==> src/rtl/reg_file_pkg.sv <==
// Shared constants and helpers for the register file and its scoreboard.
// Used by the register file, the decoder and the issue logic.
package reg_file_pkg;

    localparam int DEFAULT_WIDTH = 16;
    localparam int DEFAULT_DEPTH = 4;

    // Where a read port takes its next output value from.
    typedef enum logic [1:0] {
        SRC_REG    = 2'd0,
        SRC_BYPASS = 2'd1,
        SRC_ZERO   = 2'd2
    } rd_src_e;

    function automatic int addr_width(input int depth);
        return (depth < 2) ? 1 : $clog2(depth);
    endfunction

    // A write landing on the read address wins over everything else.
    // Writes to a hard-wired zero register never reach this point,
    // because the caller qualifies wr_hit with that rule first.
    function automatic rd_src_e read_src(input logic wr_hit, input logic zero_hit);
        if (wr_hit) begin
            return SRC_BYPASS;
        end
        if (zero_hit) begin
            return SRC_ZERO;
        end
        return SRC_REG;
    endfunction

endpackage

==> src/rtl/reg_file_sb_if.sv <==
// Read, write-back and mark bus between the execute stage and the register file.
// The master is the requester; the slave is reg_file_sb.
interface reg_file_sb_if #(
    parameter int WIDTH = reg_file_pkg::DEFAULT_WIDTH,
    parameter int DEPTH = reg_file_pkg::DEFAULT_DEPTH
);
    localparam int AW = reg_file_pkg::addr_width(DEPTH);

    logic             rd_req;
    logic [AW-1:0]    rd_addr;
    logic [AW-1:0]    rs_addr;
    logic [WIDTH-1:0] rd_q;
    logic [WIDTH-1:0] rs_q;
    logic             rd_vld;
    logic             stall;

    logic             wr_en;
    logic [AW-1:0]    wr_addr;
    logic [WIDTH-1:0] wr_data;

    logic             mark_en;
    logic [AW-1:0]    mark_addr;
    logic [DEPTH-1:0] busy;

    modport master (
        output rd_req, rd_addr, rs_addr,
        output wr_en, wr_addr, wr_data,
        output mark_en, mark_addr,
        input  rd_q, rs_q, rd_vld, stall, busy
    );

    modport slave (
        input  rd_req, rd_addr, rs_addr,
        input  wr_en, wr_addr, wr_data,
        input  mark_en, mark_addr,
        output rd_q, rs_q, rd_vld, stall, busy
    );

endinterface

==> src/rtl/reg_file_cell.sv <==
// One register of the file plus its scoreboard busy flag.
// A mark in the same cycle as a write-back wins: a new producer has issued.
module reg_file_cell #(
    parameter int WIDTH = reg_file_pkg::DEFAULT_WIDTH
) (
    input  logic             clk,
    input  logic             rst,
    input  logic             wr_en,
    input  logic [WIDTH-1:0] wr_data,
    input  logic             mark_en,
    output logic [WIDTH-1:0] q,
    output logic             busy
);

    // NOTE: sequential state uses non-blocking assignments so every flop
    // samples its inputs from before the edge, independent of block order.
    // NOTE: the data register is reset too (not left as uninitialised
    // storage) because software relies on all registers reading 0 after reset.
    always_ff @(posedge clk) begin
        if (rst) begin
            q    <= '0;
            busy <= 1'b0;
        end else begin
            if (wr_en) begin
                q <= wr_data;
            end
            if (mark_en) begin
                busy <= 1'b1;
            end else if (wr_en) begin
                busy <= 1'b0;
            end
        end
    end

endmodule

==> src/rtl/reg_file_sb.sv <==
// Register file with per-register busy scoreboard, two registered read ports,
// one write-back port and write-to-read bypass for same-cycle write-backs.
module reg_file_sb
    import reg_file_pkg::*;
#(
    parameter int WIDTH   = DEFAULT_WIDTH,
    parameter int DEPTH   = DEFAULT_DEPTH,
    parameter bit ZERO_R0 = 1'b0
) (
    input  logic         clk,
    input  logic         rst,
    reg_file_sb_if.slave bus
);

    localparam int AW = addr_width(DEPTH);

    logic [WIDTH-1:0] regs [DEPTH];
    logic [DEPTH-1:0] busy_vec;

    logic wr_ok;
    logic mark_ok;

    // With ZERO_R0 set, register 0 never sees a write or a mark, so its data
    // and busy flops stay at their reset value of 0 forever.
    assign wr_ok   = bus.wr_en   && !(ZERO_R0 && (bus.wr_addr   == '0));
    assign mark_ok = bus.mark_en && !(ZERO_R0 && (bus.mark_addr == '0));

    for (genvar i = 0; i < DEPTH; i++) begin : g_cell
        reg_file_cell #(
            .WIDTH (WIDTH)
        ) u_cell (
            .clk     (clk),
            .rst     (rst),
            .wr_en   (wr_ok   && (bus.wr_addr   == AW'(i))),
            .wr_data (bus.wr_data),
            .mark_en (mark_ok && (bus.mark_addr == AW'(i))),
            .q       (regs[i]),
            .busy    (busy_vec[i])
        );
    end

    assign bus.busy = busy_vec;

    logic hit_rd;
    logic hit_rs;
    logic hz_rd;
    logic hz_rs;
    logic stall;
    logic accept;

    assign hit_rd = wr_ok && (bus.wr_addr == bus.rd_addr);
    assign hit_rs = wr_ok && (bus.wr_addr == bus.rs_addr);

    // mark_en feeds only the busy flops, so a mark affects stall one cycle later.
    assign hz_rd  = busy_vec[bus.rd_addr] && !hit_rd;
    assign hz_rs  = busy_vec[bus.rs_addr] && !hit_rs;
    assign stall  = bus.rd_req && (hz_rd || hz_rs);
    assign accept = bus.rd_req && !stall;

    assign bus.stall = stall;

    rd_src_e          src_rd;
    rd_src_e          src_rs;
    logic [WIDTH-1:0] rd_next;
    logic [WIDTH-1:0] rs_next;

    assign src_rd = read_src(hit_rd, ZERO_R0 && (bus.rd_addr == '0));
    assign src_rs = read_src(hit_rs, ZERO_R0 && (bus.rs_addr == '0));

    always_comb begin
        // NOTE: each output gets a default before the case so no path leaves
        // it unassigned, which would otherwise infer a latch.
        rd_next = regs[bus.rd_addr];
        rs_next = regs[bus.rs_addr];
        unique case (src_rd)
            SRC_BYPASS: rd_next = bus.wr_data;
            SRC_ZERO:   rd_next = '0;
            default:    ;
        endcase
        unique case (src_rs)
            SRC_BYPASS: rs_next = bus.wr_data;
            SRC_ZERO:   rs_next = '0;
            default:    ;
        endcase
    end

    // Both ports load together; a rejected request clears the outputs.
    always_ff @(posedge clk) begin
        if (rst) begin
            bus.rd_q   <= '0;
            bus.rs_q   <= '0;
            bus.rd_vld <= 1'b0;
        end else if (accept) begin
            bus.rd_q   <= rd_next;
            bus.rs_q   <= rs_next;
            bus.rd_vld <= 1'b1;
        end else begin
            bus.rd_q   <= '0;
            bus.rs_q   <= '0;
            bus.rd_vld <= 1'b0;
        end
    end

endmodule

==> src/flat_wrapper.sv <==
// flat-port wrapper written by rule: the top's interface ports become plain ports
module reg_file_sb_flat import reg_file_pkg::*;
#(
    parameter int WIDTH   = DEFAULT_WIDTH,
    parameter int DEPTH   = DEFAULT_DEPTH,
    parameter bit ZERO_R0 = 1'b0
)
  (clk, rst, bus_rd_req, bus_rd_addr, bus_rs_addr, bus_wr_en, bus_wr_addr, bus_wr_data, bus_mark_en, bus_mark_addr, bus_rd_q, bus_rs_q, bus_rd_vld, bus_stall, bus_busy);
  reg_file_sb_if #(.WIDTH(WIDTH), .DEPTH(DEPTH)) bus_i ();
  input  logic clk;
  input  logic rst;
  input wire logic [$bits(bus_i.rd_req)-1:0] bus_rd_req;
  input wire logic [$bits(bus_i.rd_addr)-1:0] bus_rd_addr;
  input wire logic [$bits(bus_i.rs_addr)-1:0] bus_rs_addr;
  input wire logic [$bits(bus_i.wr_en)-1:0] bus_wr_en;
  input wire logic [$bits(bus_i.wr_addr)-1:0] bus_wr_addr;
  input wire logic [$bits(bus_i.wr_data)-1:0] bus_wr_data;
  input wire logic [$bits(bus_i.mark_en)-1:0] bus_mark_en;
  input wire logic [$bits(bus_i.mark_addr)-1:0] bus_mark_addr;
  output wire logic [$bits(bus_i.rd_q)-1:0] bus_rd_q;
  output wire logic [$bits(bus_i.rs_q)-1:0] bus_rs_q;
  output wire logic [$bits(bus_i.rd_vld)-1:0] bus_rd_vld;
  output wire logic [$bits(bus_i.stall)-1:0] bus_stall;
  output wire logic [$bits(bus_i.busy)-1:0] bus_busy;
  assign bus_i.rd_req = bus_rd_req;
  assign bus_i.rd_addr = bus_rd_addr;
  assign bus_i.rs_addr = bus_rs_addr;
  assign bus_i.wr_en = bus_wr_en;
  assign bus_i.wr_addr = bus_wr_addr;
  assign bus_i.wr_data = bus_wr_data;
  assign bus_i.mark_en = bus_mark_en;
  assign bus_i.mark_addr = bus_mark_addr;
  assign bus_rd_q = bus_i.rd_q;
  assign bus_rs_q = bus_i.rs_q;
  assign bus_rd_vld = bus_i.rd_vld;
  assign bus_stall = bus_i.stall;
  assign bus_busy = bus_i.busy;
  reg_file_sb #(.WIDTH(WIDTH), .DEPTH(DEPTH), .ZERO_R0(ZERO_R0)) u_core (.clk(clk), .rst(rst), .bus(bus_i));
endmodule
==> config.mk <==
export PLATFORM = ihp-sg13g2
export DESIGN_NAME = reg_file_sb_flat
export DESIGN_NICKNAME = d
export VERILOG_FILES = /design/src/rtl/reg_file_pkg.sv /design/src/rtl/reg_file_sb_if.sv /design/src/rtl/reg_file_cell.sv /design/src/rtl/reg_file_sb.sv /design/src/flat_wrapper.sv
export SDC_FILE = /design/constraint.sdc
export NUM_CORES = 1
export LEC_CHECK = 0
export ABC_CLOCK_PERIOD_IN_PS = 2800
export BUFFER_PORTS_ARGS = -buffer_cell sg13g2_buf_2
export CAP_MARGIN = 10
export CORE_MARGIN = 18
export CORE_UTILIZATION = 60
export DETAILED_ROUTE_END_ITERATION = 12
export GPL_TIMING_DRIVEN = 1
export HOLD_SLACK_MARGIN = 0.05
export MAX_ROUTING_LAYER = Metal4
export PLACE_DENSITY_LB_ADDON = 0.2
export SYNTH_ARGS = -nofsm -noshare
export SYNTH_HDL_FRONTEND = slang
export SYNTH_SLANG_ARGS = --single-unit
==> constraint.sdc <==
create_clock -name clk -period 2.8 [get_ports clk]
set_clock_uncertainty 0.1 [all_clocks]
set_input_delay 0.14 -clock clk [delete_from_list [all_inputs] [get_ports clk]]
set_output_delay 0.14 -clock clk [all_outputs]
set_load 0.05 [all_outputs]
### Yosys cells after proc, flatten, opt, wreduce, memory -nomap -nowiden

Cells that the tools add are included.

| storage, ports and cells | value |
|---|---|
| register bits after elaboration | 101 |
| output and inout port bits | 38 |
| word-level logic and storage cells | 82 |

| operators by class | value |
|---|---|
| magnitude comparators | 4 |
| eq/ne operators | 12 |
| muxes and demuxes | 27 |
| bitwise operators | 3 |
| reduce and logical (&&, ||, !) cells | 25 |

Operators with widths:

| kind | number |
|---|---|
| $bmux 16 s2 | 2 |
| $mux 16 | 4 |
| $pmux 16 s2 | 2 |
| $logic_and 1x1->1 | 14 |
| $mux 1 | 13 |
| $eq 2x2->1 const B | 6 |
| $eq 2x1->1 const B | 4 |
| $mux 2 | 4 |
| $reduce_bool 2->1 | 4 |
| $ge 3x3->1 const B | 2 |
| $lt 2x3->1 const B | 2 |
| $not 2->3 | 2 |
| $bmux 1 s2 | 2 |
| $eq 2x2->1 | 2 |
| $logic_not 2->1 | 2 |
| $logic_not 1->1 | 3 |
| $reduce_or 2->1 | 1 |
| $logic_or 1x1->1 | 1 |
| $not 1->1 | 1 |

### Depth between registers and ports, before layout

Gate-level depths: netlist (run 1).

| depth | value |
|---|---|
| depth in word-level cells | 10 |
| gate-level depth with buffers | 8 |
| gate-level depth less buffers | 4 |

### Cells and area by module

Synthesis (run 1) repeated with hierarchy kept, for this count alone.

| second synthesis, totals | value |
|---|---|
| cell total of the unflattened synthesis | 466 |
| area total of the unflattened synthesis | 9970.1 µm² |

Modules (own cells, without submodules):

| module | instances | cells each | area an instance (µm²) | seq. area each (µm²) |
|---|---|---|---|---|
| reg_file_cell | 4 | 74 | 1418.9 | 832.8 |
| reg_file_sb | 1 | 170 | 4294.6 | 1616.6 |

### Least setup slack after synthesis (run 1)

OpenSTA, ideal clock, no wires.

| timing path | value |
|---|---|
| kind | input to output |
| start | in bus_rs_addr[1] |
| end | out bus_stall |
| data arrival time | 1031 ps |
| data required time | 2560 ps |
| path slack | 1529 ps |
| stages | 7 |
| cell sequence | buf_8 -> xnor2_1 -> nand3_1 -> buf_4 -> buf_2 -> a22oi_1 -> nor2b_1 |

| on the way | value |
|---|---|
| longest elaborated chain between the ends | 6 |
| elaborated cells on any way between the ends | 8 |

Ends and longest elaborated chain:

| element | RTL line | RTL |
|---|---|---|
| start, declared | flat_wrapper.sv:14 | `input wire logic [$bits(bus_i.rs_addr)-1:0] bus_rs_addr;` |
| $eq 2x2->1 | reg_file_sb.sv:52 | `assign hit_rs = wr_ok && (bus.wr_addr == bus.rs_addr);` |
| $logic_and 1x1->1 | reg_file_sb.sv:52 |  |
| $logic_not 1->1 | reg_file_sb.sv:56 | `assign hz_rs = busy_vec[bus.rs_addr] && !hit_rs;` |
| $logic_and 1x1->1 * | reg_file_sb.sv:56 |  |
| $logic_or 1x1->1 * | reg_file_sb.sv:57 | `assign stall = bus.rd_req && (hz_rd \|\| hz_rs);` |
| $logic_and 1x1->1 * | reg_file_sb.sv:57 |  |
| end, declared | flat_wrapper.sv:23 | `output wire logic [$bits(bus_i.stall)-1:0] bus_stall;` |

Mark *: on every way between the ends. The rest lies on a longest branch, timed or not. The select of a mux whose other input is x is not followed.

### Final worst setup path (run 1)

| timing path | value |
|---|---|
| start | in bus_wr_en |
| end | reg u_core.g_cell[2].u_cell.busy |

| on the way | value |
|---|---|
| longest elaborated chain between the ends | 2 |

Ends and longest elaborated chain:

| element | RTL line | RTL |
|---|---|---|
| start, declared | flat_wrapper.sv:15 | `input wire logic [$bits(bus_i.wr_en)-1:0] bus_wr_en;` |
| $logic_and 1x1->1 | reg_file_sb.sv:34 | `.wr_en (wr_ok && (bus.wr_addr == AW'(i))),` |
| $reduce_bool 2->1 (no line) | - |  |
| end signal, assigned | reg_file_cell.sv:22 | `busy <= 1'b0;` |
| end signal, assigned | reg_file_cell.sv:28 | `busy <= 1'b1;` |
| end signal, assigned | reg_file_cell.sv:30 | `busy <= 1'b0;` |
| end, declared | reg_file_cell.sv:12 | `output logic busy` |

No other way between the ends.
A chain may end at the register's enable or synchronous reset.

==> impl_metrics.csv, run 1 <==
group,metric,value,unit
logic_synthesis,synth_most_common_cell,"nand2_1",
power_and_ir_drop,p_leak,327,nW
layout,antenna-diode-count,0,
logic_synthesis,yosys_warnings,1,
sta,fanout_violations,1,
logic_synthesis,synthTopCellsByArea,"dfrbpq_1, mux4_1, nand2_1",
min_path,hp-class,"input pin to register",
logic_synthesis,ys_seq_area_frac,0.522,
sta,slew_violations,0,
logic_synthesis,ys.flop_type,"dfrbpq_1",
sta,period_minus_slack,1600,ps
power_and_ir_drop,powerDensity,273,nW/um2
global_routing,grt_pass1_vias,4267,
sta,holdWs,93.3,ps
sta,fmax,623,MHz
setup_path,cpPeakStageDelay,390,ps
setup_path,crit_family,"buffers and inverters",
sta,rsz0062_at_grt,"no",
setup_path,startpoint_type,"input pin",
die,taps,0,
layout,drive_gt1_frac,0.120,
clock_network,cts_resized,0,
global_routing,gr-total-overflow,0,
flow_run,cap_violations,0,
global_routing,track_usage,0.138,
setup_path,cp_num_cells,8,
logic_synthesis,synth_top_area_frac,0.522,
placement,numPortBuffers,66,
drt,avgRoutedWirePerCell,26.6,um
min_path,hold_start,"bus_wr_en",
setup_path,end_kind,"register",
setup_path,slowest_stage,"dlygate4sd3_1",
drt,detail-route-antenna-nets,0,
die,ios,67,
global_routing,grt_pass1_wl,29300,um
status,status,"finished, violations left",
layout,final_nets,709,
logic_synthesis,synth.distinct_cells,22,
drt,drc,0,
setup_path,path_class,"input pin to register",
logic_synthesis,netlist_area,9480,um2
global_routing,antenna_found_initial,0,
sta,setup-violations-final,0,
drt,wl_metal3,8380,um
setup_path,r2r-end,"u_core.bus.rd_q[3]$_SDFF_PP0_",
clock_network,cts.sinks,101,
setup_path,path_cells,"buf_2, nor2b_1, nand2_1, buf_1, a22oi_1, dlygate4sd3_1, nor2_1, dlygate4sd3_1",
power_and_ir_drop,ir_drop,0.00590,V
drt,drtIter0Drc,201,
die,die_area,26100,um2
logic_synthesis,synth_area_per_cell,20.3,um2
logic_synthesis,synthTopCellsByCount,"nand2_1, dfrbpq_1, a21oi_1",
drt,wl_metal2,9470,um
drt,num_vias,3986,
setup_path,reg2reg_slack,1320,ps
die,chipHeight,162,um
drt,drt_wl_total,18300,um
drt,dr_wl_metal4,480,um
clock_network,htreeDepth,4,
clock_network,numCtsBuffers,17,
sta,tightest_slew,404,ps
clock_network,clockBufferDepth,2,
layout,area_growth,21.0,%
power_and_ir_drop,total_power,0.00313,W
clock_network,cts_root_buffer,"buf_4",
global_routing,grt_max_degree,17,
placement,gp_congestion,0.657,
die,fp.dieW,162,um
setup_path,worstSetupEndpoint,"u_core.g_cell[2].u_cell.busy$_SDFFE_PP0P_",
setup_path,timing.rr.start,"u_core.g_cell[2].u_cell.busy$_SDFFE_PP0P_",
clock_network,clock_latency,340,ps
clock_network,cts_tree,"built",
die,core,15600,um2
min_path,hold_path_depth,4,
setup_path,cp.arrival,1730,ps
drt,firstDrtPassIters,4,
sta,relSlewSlack,0.839,
logic_synthesis,synth_seq_cells,101,
setup_path,cp.required,2920,ps
sta,tns,0,ps
sta,hold_violations,0,
drt,viasPerCell,5.79,
placement,dp_hpwl,13800,um
setup_path,startpoint,"bus_wr_en",
setup_path,cp.buffers_inverters,4,
logic_synthesis,yosysTopAreaCell,"dfrbpq_1",
die,num_rows,33,
sta,period_share,0.573,
logic_synthesis,netlist_instances,468,
clock_network,clkTransAtPathRegs,40,ps
status,violations,"max-fanout violations",
setup_path,worstPathMaxFanout,6,
die,initial_utilization,0.607,
setup_path,reg2reg_depth,6,
setup_path,cp_common_cell,"dlygate4sd3_1",
-- cells by family (layout without fill, tap and decap cells) --
| family | after synthesis | after routing | synth area share |
|---|---|---|---|
| flip-flops | 101 | 101 | 0.522 |
| AND/OR/NAND/NOR | 181 | 181 | 0.148 |
| multiplexers | 66 | 66 | 0.198 |
| AO/OA/AOI/OAI | 70 | 70 | 0.0681 |
| XOR/XNOR | 4 | 4 | 0.00612 |
| other | 1 | 101 | 0.000766 |
| buffers and inverters | 45 | 166 | 0.0574 |
-- how the worst min path moves through the flow --
stage	endpoint	slack, ps
2_1_floorplan	u_core.g_cell[0].u_cell.q[0]$_SDFFE_PP0P_	150
3_3_place_gp	u_core.g_cell[0].u_cell.q[5]$_SDFFE_PP0P_	200
3_5_place_dp	u_core.g_cell[2].u_cell.q[14]$_SDFFE_PP0P_	200
4_1_cts	u_core.g_cell[3].u_cell.q[4]$_SDFFE_PP0P_	80
5_1_grt	u_core.g_cell[3].u_cell.q[4]$_SDFFE_PP0P_	80
6_report	u_core.g_cell[3].u_cell.q[4]$_SDFFE_PP0P_	90
-- registers in the layout, summed over array words and instances (netlist names) --
name                       count
u_core.bus.rd_q               16
u_core.g_cell.u_cell.busy      4
u_core.g_cell.u_cell.q        64
u_core.bus.rs_q               16
u_core.bus.rd_vld              1
-- metal layers --
layer	GRT usage	part of all wire	vias to the layer above
Metal4	0	0.026	0
Metal1	-	-	2054
Metal3	0.155	0.46	85
Metal5	-	0	-
Metal2	0.252	0.52	1847
-- layout by cell type (no fill, tap or decap), types with 2 or more instances in the layout --
cell type / instances
and2_1: 33
mux2_1: 32
nand3_1: 5
nand2b_1: 2
nor2_1: 3
tiehi: 101
inv_1: 12
buf_1: 45
dlygate4sd3_1: 26
xnor2_1: 4
buf_8: 16
nand2_1: 132
nor2b_1: 4
a21oi_1: 66
buf_2: 66
mux4_1: 34
a22oi_1: 3
dfrbpq_1: 101
-- through the flow --
| stage | util | setup slack (ps) | instance area (um2) | std cells |
|---|---|---|---|---|
| 6_report | 0.734 | 1200 | 11500 | 689 |
| 5_1_grt | 0.734 | 1110 | 11500 | 689 |
| 4_1_cts | 0.734 | 1230 | 11500 | 689 |
| 3_5_place_dp | 0.678 | 872 | 10600 | 635 |
| 3_3_place_gp | 0.678 | 919 | 10600 | 635 |
| 2_1_floorplan | - | 1530 | 10200 | 568 |
-- tightest hold or removal path, cell delays in order --
cell,delay [ps]
buf_2,80
and3_1,160
nand2_1,60
a21oi_1,50
-- power by group --
group	switching, W	internal (W)	total (W)
sequential	0.0000173	0.00200	0.00202
clock	0.000365	0.000444	0.000809
combinational	0.000157	0.000147	0.000304
total	0.000539	0.00259	0.00313
-- cell type report --
| class | instances | area (um2) |
|---|---|---|
| Fill cell | 683 | 4160 |
| Multi-Input combinational cell | 321 | 3980 |
| Tie cell | 101 | 733 |
| Sequential cell | 101 | 4950 |
| Clock inverter | 11 | 59.9 |
| Timing Repair Buffer | 137 | 1350 |
| Clock buffer | 17 | 392 |
| Inverter | 1 | 5.44 |
-- what timing repair did --
action                                 CTS  global route
setup endpoints to repair                0             0
endpoints found under the hold margin   99             0
setup buffers                            0             0
hold buffers                            26             0
Power figures use the tool's default switching activity.
==> run 2: changes to the inputs <==
--- a/config.mk
+++ b/config.mk
@@ -5,11 +5,11 @@
 export SDC_FILE = /design/constraint.sdc
 export NUM_CORES = 1
 export LEC_CHECK = 0
-export ABC_CLOCK_PERIOD_IN_PS = 2800
+export ABC_CLOCK_PERIOD_IN_PS = 1330
 export BUFFER_PORTS_ARGS = -buffer_cell sg13g2_buf_2
 export CAP_MARGIN = 10
 export CORE_MARGIN = 18
-export CORE_UTILIZATION = 60
+export CORE_UTILIZATION = 53
 export DETAILED_ROUTE_END_ITERATION = 12
 export GPL_TIMING_DRIVEN = 1
 export HOLD_SLACK_MARGIN = 0.05
==> constraint.sdc (replaced) <==
create_clock -name clk -period 1.33 [get_ports clk]
set_clock_uncertainty 0.1 [all_clocks]
set_input_delay 0.0665 -clock clk [delete_from_list [all_inputs] [get_ports clk]]
set_output_delay 0.0665 -clock clk [all_outputs]
set_load 0.05 [all_outputs]
==> impl_metrics.csv, run 2 (synthesis results as in run 1) <==
group,metric,value,unit
drt,num_vias,3993,
sta,fin_ws,75.7,ps
setup_path,cp.arrival,1380,ps
die,initial_utilization,0.537,
power_and_ir_drop,powerDensity,567,nW/um2
sta,slew_violations,0,
layout,layout_commonest_cell,"nand2_1",
power_and_ir_drop,p_leak,441,nW
setup_path,r2r-end,"u_core.bus.rd_q[9]$_SDFF_PP0_",
power_and_ir_drop,sequentialPowerShare,0.642,
drt,viasPerCell,5.70,
die,core,17700,um2
clock_network,cts_tree,"built",
setup_path,reg2reg_slack,90,ps
drt,detail-route-antenna-nets,0,
layout,area_growth,23.1,%
setup_path,cp.required,1450,ps
sta,tns,0,ps
setup_path,reg2reg_depth,6,
placement,gp_congestion,0.655,
min_path,min_to,"u_core.g_cell[1].u_cell.q[15]$_SDFFE_PP0P_",
power_and_ir_drop,total_power,0.00662,W
sta,tightest_slew,341,ps
placement,postPlaceCellArea,10700,um2
layout,final_nets,721,
clock_network,htreeDepth,4,
layout,mostFrequentLayoutCells,"nand2_1, tiehi, dfrbpq_1",
placement,numPortBuffers,66,
drt,drt_wl_total,18400,um
clock_network,cts.sinks,101,
layout,antenna-diode-count,0,
layout,drive_gt1_frac,0.143,
clock_network,numCtsBuffers,17,
min_path,hp-class,"input pin to register",
min_path,hold_path_depth,5,
die,taps,0,
flow_run,cap_violations,0,
global_routing,gr-total-overflow,0,
die,fp.dieW,170,um
drt,drc,0,
sta,fanout_violations,1,
global_routing,grt_pass1_vias,4345,
setup_path,worstPathMaxFanout,7,
placement,dp_hpwl,13800,um
global_routing,antenna_found_initial,0,
drt,drtIter0Drc,231,
placement,dpl_worst_slack,53.9,ps
status,violations,"max-fanout violations",
setup_path,startpoint_type,"input pin",
clock_network,clkTransAtPathRegs,40,ps
layout,largest_reg_flops,64,
drt,avgRoutedWirePerCell,26.3,um
drt,wl_metal2,9510,um
die,chipHeight,170,um
sta,rsz0062_at_grt,"no",
die,ios,67,
power_and_ir_drop,internal_power,0.00548,W
sta,setup-violations-final,0,
layout,reg_top3,"u_core.g_cell.u_cell.q: 64 flops, u_core.bus.rd_q: 16 flops, u_core.bus.rs_q: 16 flops",
power_and_ir_drop,p_sw_frac,0.172,
drt,firstDrtPassIters,4,
global_routing,grt_pass1_wl,29200,um
clock_network,cts_root_buffer,"buf_4",
sta,hold_violations,0,
global_routing,grt_max_degree,17,
min_path,hold_start,"bus_wr_addr[1]",
layout,stdcell_area,11700,um2
layout,final_cells,701,
setup_path,end_kind,"register",
sta,period_minus_slack,1250,ps
global_routing,track_usage,0.125,
setup_path,timing.rr.start,"u_core.g_cell[0].u_cell.busy$_SDFFE_PP0P_",
drt,wl_metal3,8420,um
power_and_ir_drop,p_sw,0.00114,W
power_and_ir_drop,p_clk_frac,0.257,
sta,relSlewSlack,0.864,
drt,dr_wl_metal4,512,um
sta,fmax,797,MHz
power_and_ir_drop,ir_drop,0.00755,V
sta,period_share,0.943,
clock_network,clock_latency,340,ps
setup_path,path_class,"input pin to register",
clock_network,clockBufferDepth,2,
power_and_ir_drop,combinationalPowerShare,0.100,
status,status,"finished, violations left",
layout,largest-register,"u_core.g_cell.u_cell.q",
die,num_rows,35,
placement,dp_cells,641,
die,die_area,28800,um2
[run 2: cell count changes in the layout (fill, tap and decap cells not counted), sizes merged]
cell         previous run  this run
dlygate4sd3            26        29
buf                   128       137
[run 2: worst max-delay path by stage]
| stage | startpoint | end | slack [ps] | depth (start not counted) |
|---|---|---|---|---|
| finish | bus_rd_addr[0] | u_core.bus.rd_q[9]$_SDFF_PP0_ | 80 | 9 |
| CTS | u_core.g_cell[2].u_cell.busy$_SDFFE_PP0P_ | bus_stall | 40 | 4 |
| global placement | bus_rd_addr[1] | u_core.bus.rd_q[0]$_SDFF_PP0_ | 70 | 7 |
| detailed placement | bus_rd_addr[1] | u_core.bus.rd_q[7]$_SDFF_PP0_ | 50 | 7 |
| global route | u_core.g_cell[1].u_cell.busy$_SDFFE_PP0P_ | bus_stall | 3 | 4 |
| floorplan | bus_rs_addr[1] | bus_stall | 210 | 7 |
[run 2: timing repair]
action,in CTS,in global routing
setup endpoints to repair,0,23
endpoints found under the hold margin,100,0
setup buffers,0,3
resized for setup,0,6
hold buffers,29,0
[run 2: layout make-up]
| class | count | area (um2) |
|---|---|---|
| sequential | 101 | 4950 |
| fill | 844 | 5980 |
| clock inverter | 11 | 59.9 |
| timing repair buffer | 149 | 1550 |
| clock buffer | 17 | 392 |
| multi-input combinational | 321 | 3980 |
| inverter | 1 | 5.44 |
| tie | 101 | 733 |
[run 2: worst max-delay path, stage by stage]
cell and delay (ps):
buf_2 90, xnor2_1 110, nand3_1 110, dlygate4sd3_1 410
a221oi_1 210, buf_8 150, buf_8 80, buf_8 70
and2_1 80
[run 2: power by group through the flow]
stage / logic [W] / clock network (W) / registers (W)
3_3_place_gp: 0.000592 / 0 / 0.00430
5_1_grt: 0.000715 / 0.00187 / 0.00425
6_report: 0.000663 / 0.00170 / 0.00425
2_1_floorplan: 0.000417 / 0 / 0.00433
4_1_cts: 0.000649 / 0.00174 / 0.00425
3_5_place_dp: 0.000599 / 0 / 0.00430
[run 2: metrics by stage]
stage,utilization,hold slack [ps]
5_1_grt,0.661,114
4_1_cts,0.659,54.5
3_5_place_dp,0.606,147
6_report,0.661,94.3
3_3_place_gp,0.606,141
2_1_floorplan,-,72.3
[run 2: layer usage]
layer / vias to the layer above / share of wire / track usage
Metal1: 2073 / - / -
Metal2: 1831 / 0.52 / 0.220
Metal3: 89 / 0.46 / 0.146
Metal4: 0 / 0.028 / 0.00190
Metal5: - / 0 / -
